[src/rtl/fflopd_pkg.sv]
// Shared definitions for the fflopd_pipe register pipeline.
//
// clog2_cnt(depth) gives the width of the occupancy counter. The counter
// must hold every value from 0 to depth, and it is never narrower than 1 bit.
//
// Each module that uses this package defines SCAN_LEN = WIDTH*DEPTH
// locally. SCAN_LEN is the number of data bits on the serial scan chain.
package fflopd_pkg;

  function automatic int clog2_cnt(input int depth);
    int w;
    w = 1;
    for (int i = 0; i < 32; i++)
      if ((1 << w) < depth + 1) w = w + 1;
    return w;
  endfunction

endpackage

[src/rtl/fflopd_stage.sv]
// One pipeline stage: a WIDTH-bit data register and its valid bit.
//
// Ports
//   CK, RN        clock (rising edge) and async active-low reset
//   clr_i         synchronous clear to RESET_VAL / invalid
//   scan_en_i     shift the data register by one bit (valid holds)
//   scan_in_i     serial bit entering data bit 0
//   adv_en_i      load d_i/v_i (caller masks this with scan)
//   d_i, v_i      parallel data/valid from the previous stage
//   q_o, v_o      registered data/valid
// Priority inside the stage is clear > scan > advance > hold.
module fflopd_stage #(
  parameter int               WIDTH     = 4,
  parameter logic [WIDTH-1:0] RESET_VAL = '0
) (
  input  logic             CK,
  input  logic             RN,
  input  logic             clr_i,
  input  logic             scan_en_i,
  input  logic             scan_in_i,
  input  logic             adv_en_i,
  input  logic [WIDTH-1:0] d_i,
  input  logic             v_i,
  output logic [WIDTH-1:0] q_o,
  output logic             v_o
);

  logic [WIDTH-1:0] data_q, data_d, scan_nxt;
  logic             vld_q, vld_d;

  // The scan chain enters at bit 0 and moves toward bit WIDTH-1.
  if (WIDTH == 1) begin : g_scan1
    assign scan_nxt = scan_in_i;
  end else begin : g_scanw
    assign scan_nxt = {data_q[WIDTH-2:0], scan_in_i};
  end

  always_comb begin
    data_d = data_q;
    vld_d  = vld_q;
    if (clr_i) begin
      data_d = RESET_VAL;
      vld_d  = 1'b0;
    end else if (scan_en_i) begin
      data_d = scan_nxt;
    end else if (adv_en_i) begin
      data_d = d_i;
      vld_d  = v_i;
    end
  end

  always_ff @(posedge CK or negedge RN) begin
    if (!RN) begin
      data_q <= RESET_VAL;
      vld_q  <= 1'b0;
    end else begin
      data_q <= data_d;
      vld_q  <= vld_d;
    end
  end

  assign q_o = data_q;
  assign v_o = vld_q;

endmodule

[src/rtl/fflopd_pipe.sv]
// A WIDTH-bit, DEPTH-stage register pipeline. It supports stall,
// synchronous clear, scan shift and an occupancy counter.
//
// Ports
//   CK, RN   clock (rising edge) and async active-low reset
//   EN       advance all stages (0 = stall)
//   CLR      synchronous clear, which has the highest priority
//   SE, SI   scan enable and serial input (the chain is SI -> stage0[0] ..
//            stage(DEPTH-1)[WIDTH-1] -> SO)
//   D, VI    data and valid into stage 0
//   Q, VO    data and valid of the last stage
//   SO       last stage data bit WIDTH-1
//   CNT      number of valid stages, kept as an up/down counter
// All outputs come directly from flops.
module fflopd_pipe
  import fflopd_pkg::*;
#(
  parameter int               WIDTH     = 4,
  parameter int               DEPTH     = 3,
  parameter logic [WIDTH-1:0] RESET_VAL = '0
) (
  input  logic                        CK,
  input  logic                        RN,
  input  logic                        EN,
  input  logic                        CLR,
  input  logic                        SE,
  input  logic                        SI,
  input  logic [WIDTH-1:0]            D,
  input  logic                        VI,
  output logic [WIDTH-1:0]            Q,
  output logic                        VO,
  output logic                        SO,
  output logic [clog2_cnt(DEPTH)-1:0] CNT
);

  localparam int CW       = clog2_cnt(DEPTH);
  localparam int SCAN_LEN = WIDTH * DEPTH;

  if (DEPTH < 1) begin : g_bad_depth
    $error("fflopd_pipe: DEPTH must be at least 1");
  end
  if (SCAN_LEN < 1) begin : g_bad_width
    $error("fflopd_pipe: WIDTH must be at least 1");
  end

  logic [DEPTH-1:0][WIDTH-1:0] stg_q;
  logic [DEPTH-1:0]            stg_v;
  logic                        adv;
  logic [CW-1:0]               cnt_q, cnt_d;

  // Scan overrides the advance, so a stage never sees both operations at once.
  assign adv = EN & ~SE;

  for (genvar k = 0; k < DEPTH; k++) begin : g_stg
    logic [WIDTH-1:0] din;
    logic             vin, sin;
    if (k == 0) begin : g_head
      assign din = D;
      assign vin = VI;
      assign sin = SI;
    end else begin : g_body
      assign din = stg_q[k-1];
      assign vin = stg_v[k-1];
      assign sin = stg_q[k-1][WIDTH-1];
    end
    fflopd_stage #(.WIDTH(WIDTH), .RESET_VAL(RESET_VAL)) u_stg (
      .CK       (CK),
      .RN       (RN),
      .clr_i    (CLR),
      .scan_en_i(SE),
      .scan_in_i(sin),
      .adv_en_i (adv),
      .d_i      (din),
      .v_i      (vin),
      .q_o      (stg_q[k]),
      .v_o      (stg_v[k])
    );
  end

  // One token enters and/or one leaves per advance. When both happen at
  // once, the count does not change.
  always_comb begin
    cnt_d = cnt_q;
    if (CLR) begin
      cnt_d = '0;
    end else if (adv) begin
      if (VI && !stg_v[DEPTH-1])      cnt_d = cnt_q + CW'(1);
      else if (!VI && stg_v[DEPTH-1]) cnt_d = cnt_q - CW'(1);
    end
  end

  always_ff @(posedge CK or negedge RN) begin
    if (!RN) cnt_q <= '0;
    else     cnt_q <= cnt_d;
  end

  assign Q   = stg_q[DEPTH-1];
  assign VO  = stg_v[DEPTH-1];
  assign SO  = stg_q[DEPTH-1][WIDTH-1];
  assign CNT = cnt_q;

endmodule

[config.mk]
export PLATFORM = asap7
export DESIGN_NAME = fflopd_pipe
export DESIGN_NICKNAME = d
export VERILOG_FILES = /design/src/rtl/fflopd_pkg.sv /design/src/rtl/fflopd_stage.sv /design/src/rtl/fflopd_pipe.sv
export SDC_FILE = /design/constraint.sdc
export NUM_CORES = 1
export LEC_CHECK = 0
export ABC_AREA = 1
export BUFFER_PORTS_ARGS = -buffer_cell BUFx3_ASAP7_75t_R
export CORE_UTILIZATION = 55
export CORNER = TC
export CTS_BUF_LIST = BUFx2_ASAP7_75t_R BUFx4_ASAP7_75t_R BUFx8_ASAP7_75t_R
export CTS_CLUSTER_DIAMETER = 25
export DETAILED_ROUTE_END_ITERATION = 7
export HOLD_SLACK_MARGIN = 10.0
export PLACE_DENSITY = 0.76
export SLEW_MARGIN = 20
export SYNTH_ARGS = -nofsm -noshare
export SYNTH_HDL_FRONTEND = slang
export SYNTH_SLANG_ARGS = --single-unit
[constraint.sdc]
# times in ps, capacitances in fF
create_clock -name CK -period 280 [get_ports CK]
set_input_delay 56 -clock CK [delete_from_list [all_inputs] [get_ports CK]]
set_output_delay 56 -clock CK [all_outputs]
set_load 0.5 [all_outputs]
# ---- Yosys cells after proc, flatten, opt, wreduce, memory -nomap -nowiden
# Cells that the tools add are included.
dict set report classes {
  addsub 2
  n_eq_ne 1
  muxes 22
  bitwise 2
  n_reduce_logical 9
}
# operator n
set op_table {}
lappend op_table {{4-bit 2-to-1 mux} 9}
lappend op_table {{1-bit 2-to-1 mux} 9}
lappend op_table {{2-bit 2-to-1 mux} 4}
lappend op_table {{3-bit nonzero test} 2}
lappend op_table {{2-bit AND reduction} 2}
lappend op_table {{2-bit by 1-bit adder with 2-bit output (second input constant)} 1}
lappend op_table {{1-bit logical AND} 2}
lappend op_table {{1-bit zero test} 2}
lappend op_table {{2-bit != test (second input constant)} 1}
lappend op_table {{2-bit nonzero test} 1}
lappend op_table {{2-bit by 1-bit subtractor with 2-bit output (second input constant)} 1}
lappend op_table {{1-bit AND} 1}
lappend op_table {{1-bit inverter} 1}
dict set report totals {
  ff_bits 17
  output_inout_bits 8
  elab_cells 43
}

# ---- Logic depth before layout (Yosys ltp)
dict set report logic_depth {
  depth_word 6
  mapped_depth 5
  ltp_nobuf 5
}

# ---- By module
# A second synthesis with hierarchy kept.
dict set report unflattened {
  hier_cells 152
  area_unflattened_um2 19.960
}
# mod n_inst cells_each area_per_inst_um2 seq_area_each_um2
set by_module_without_submodules {}
lappend by_module_without_submodules {fflopd_stage 3 44 5.803 1.895}
lappend by_module_without_submodules {fflopd_pipe 1 20 2.552 0.758}

# ---- Least setup slack after synthesis
# Ideal clock, no wire load.
dict set report synth_timing {
  kind {input to register}
  startpoint {in SE}
  endpoint {reg g_stg[0].u_stg.data_q[3]}
  setup_time_ps 27.8
  arrival_time_ps 154.7
  required_ps 252.2
  slack_ps 97.5
  stages 4
  path_cell_list {BUFx6f OR3x2 BUFx6f OAI22x1}
}
dict set report synth_between {
  elab_chain_cells 3
  elab_cells_between_ends 5
  cone_classes {mux (2); bitwise (2); reduce/logical (1)}
}
# element line_no
set synth_lines {}
lappend synth_lines {{start, declared} fflopd_pipe.sv:26} ;# input logic SE,
lappend synth_lines {{1-bit inverter} fflopd_pipe.sv:52} ;# assign adv = EN & ~SE;
lappend synth_lines {{1-bit AND} fflopd_pipe.sv:52}
lappend synth_lines {{3-bit nonzero test (no line)} n/a}
lappend synth_lines {{end signal, assigned} fflopd_stage.sv:57} ;# data_q <= data_d;
lappend synth_lines {{end, declared} fflopd_stage.sv:28} ;# logic [WIDTH-1:0] data_q, data_d, scan_nxt;
# Several ways; a longest one is shown, not always the timed one.
# A chain may end at the register's enable or synchronous reset.

# ---- Worst setup path after layout
dict set report layout_timing {
  startpoint {reg g_stg[2].u_stg.vld_q}
  endpoint {out VO}
}
# element line_no
set layout_lines {}
lappend layout_lines {{start, declared} fflopd_stage.sv:29} ;# logic vld_q, vld_d;
lappend layout_lines {{start signal, assigned} fflopd_stage.sv:58} ;# vld_q <= vld_d;
lappend layout_lines {{end, declared} fflopd_pipe.sv:31} ;# output logic VO,
# No word-level cell between the ends.

==> flow_summary.json <==
{
  "cts_setup_buffers": 0,
  "fin_crit_sh_pct": 81.0,
  "firstDrtPassIters": 3,
  "slew_headroom_pct": 74.8,
  "finalHoldViolCount": 0,
  "antenna_cells": 0,
  "drv_cap": 0,
  "port-buffer-count": 18,
  "cts_tree": "done",
  "synth.area.top_cells": "DFFASRHQNx1 (44%), OAI22x1 (15%), OAI21x1 (8.7%), AOI21x1 (5.5%), NAND2x1 (4.7%)",
  "syn-cell-area_sq_um": 14.8,
  "fin_cells": 168,
  "rrSetupSlack_ps": 104,
  "status": "completed",
  "min_period_ps": 227,
  "path_max_fanout": 6,
  "end_kind": "output pin",
  "clk_latency_ps": 44,
  "start_util_pct": 59.2,
  "cts_root_buf": "BUFx2",
  "worst_slew_pin_slew_ps": 80.6,
  "nNetsFinal": 144,
  "reg2reg_to": "CNT[0]",
  "n_fill_cell": 126,
  "wl_per_cell_um": 1.34,
  "multi_input_comb_area_sq_um": 6.79,
  "timing.fmax_mhz": 4410,
  "clockBufferDepth": 2,
  "rsz0062_at_grt": "false",
  "ys_seq_elements": 17,
  "synth-seq-area-share_pct": 43.7,
  "overflow": 0,
  "initialDrtViolationCount": 12,
  "worstPathRequired_ps": 224,
  "drc": 0,
  "critPathArrivalTime_ps": 171,
  "drv_slew": 0,
  "tns_ps": 0,
  "min_path_type": "primary input to asynchronous set/reset pin",
  "cts_repair_resize_count": 0,
  "cp-start-kind": "flip-flop",
  "num_rows": 18,
  "grt_pass1_wl_um": 399,
  "routabilityCongestion": 0.482,
  "ir_worst_vdd_mv": 4.07,
  "area_growth_pct": 20.6,
  "p_total_w": 0.000125,
  "criticalPathCategory": "flip-flop to output pin",
  "mostFrequentLayoutCells": "BUFx3 (19), DFFASRHQNx1 (17), TIEHIx1 (17)",
  "synth.largest_area_cell": "DFFASRHQNx1",
  "synth_top_cell_area_share_pct": 43.7,
  "ys.flop_type": "DFFASRHQNx1",
  "fin_util_pct": 71.3,
  "synth_cells": 99,
  "reg2regPathDepth": 3,
  "cts.sinks": 17,
  "yosys.cell_types.count": 20,
  "skew_ps": 3.24,
  "h-tree-depth": 1,
  "clk_transition_reported_paths_ps": 29,
  "grt.total_usage_pct": 6.28,
  "synth-async-reset-ratio_pct": 100,
  "cts_made_buffers": 3,
  "setup_slack_ps": 53.2,
  "dr_total_vias": 916,
  "setup_viol": 0,
  "dpl.cell_count": 163,
  "core-area_sq_um": 24.9,
  "grt_pass1_vias": 953,
  "r2r-start": "g_stg[2].u_stg.v_o",
  "p_leak_nw": 11.0,
  "pre_cts_ws_ps": 65.2,
  "io_pins": 19,
  "routed_wirelength_um": 225,
  "drive_above_1_share_pct": 24.2,
  "post-dp-hpwl_um": 182,
  "grt_max_degree": 24,
  "final_common_cell": "BUFx3",
  "fp.dieArea_sq_um": 51.5,
  "synth.avg_cell_area_sq_um": 0.149,
  "power.density_mw_per_mm2": 7020,
  "synth_warnings": 1,
  "layout.area.seq_sq_um": 6.44,
  "die_h_um": 7.18,
  "vias_per_cell": 5.45,
  "ant_nets": 0,
  "die_x_um": 7.18
}
==> worst max-delay path by stage <==
| stage | from | end | slack [ps] |
|---|---|---|---|
| 6_report | g_stg[2].u_stg.v_o | VO | 53 |
| 5_1_grt | g_stg[2].u_stg.v_o | VO | 46 |
| 3_3_place_gp | SE | g_stg[0].u_stg.q_o[0] | 66 |
| 3_5_place_dp | SE | g_stg[0].u_stg.q_o[0] | 65 |
| 2_1_floorplan | SE | g_stg[0].u_stg.q_o[3] | 98 |
| 4_1_cts | g_stg[2].u_stg.v_o | VO | 52 |
==> power by group <==
part            total, W  leakage [nW]  internal, W  switching (W)
registers      0.0000543          2.54    0.0000498     0.00000459
clock network  0.0000361         0.273    0.0000146      0.0000215
logic          0.0000344          8.18    0.0000137      0.0000207
==> synth_stat cells (2+ instances only) <==
cell type,n
AOI21x1,7
BUFx2,3
BUFx6f,3
DFFASRHQNx1,17
INVx1,15
NAND2x1,8
NOR2x1,8
OAI21x1,11
OAI22x1,15
XOR2x2,2
==> flip-flops by register name, summed over array words and instances, names as in the netlist <==
register         count
g_stg.u_stg.q_o     12
g_stg.u_stg.v_o      3
CNT                  2
==> layer usage <==
layer,wire [um],GRT usage [%],up-vias
M1,-,-,373
M2,75,13.2,486
M3,114,12.5,45
M4,27,2.54,12
M5,8,2.68,0
M6,0,0,0
M7,0,0,-
==> worst max-delay path, stage by stage, from the launching register on <==
cell and delay, ps:
DFFASRHQNx1 89, INVx1 18, BUFx3 19
==> metrics by stage <==
step | hold WS, ps | area, sq um
after detailed placement | 57.6 | 17.4
after floorplan | 34.8 | 15.5
after CTS | 22.0 | 17.8
after global routing | 20.1 | 17.8
after global placement | 57.6 | 17.4
final | 21.0 | 17.8
==> layout make-up <==
type,count,area share [%]
clock buffers,4,1.64
multi-input cells,58,38.2
well taps,36,5.90
flip-flops and latches,17,36.2
repair buffers,20,9.75
tie cells,17,4.18
inverters,16,4.10
==> kinds of logic after synthesis <==
logic type / synth area share, %
compound gates: 30.3
xor+xnor: 3.26
buf+inv: 9.98
flops: 43.7
other cells: 0.296
simple gates: 12.5
==> what timing repair did <==
item / 4_1_cts / 5_1_grt
hold buffers: 1 / 0
setup endpoints to repair: 0 / 0
hold endpoints to repair: 17 / 0
(Power assumes the default switching activity.)
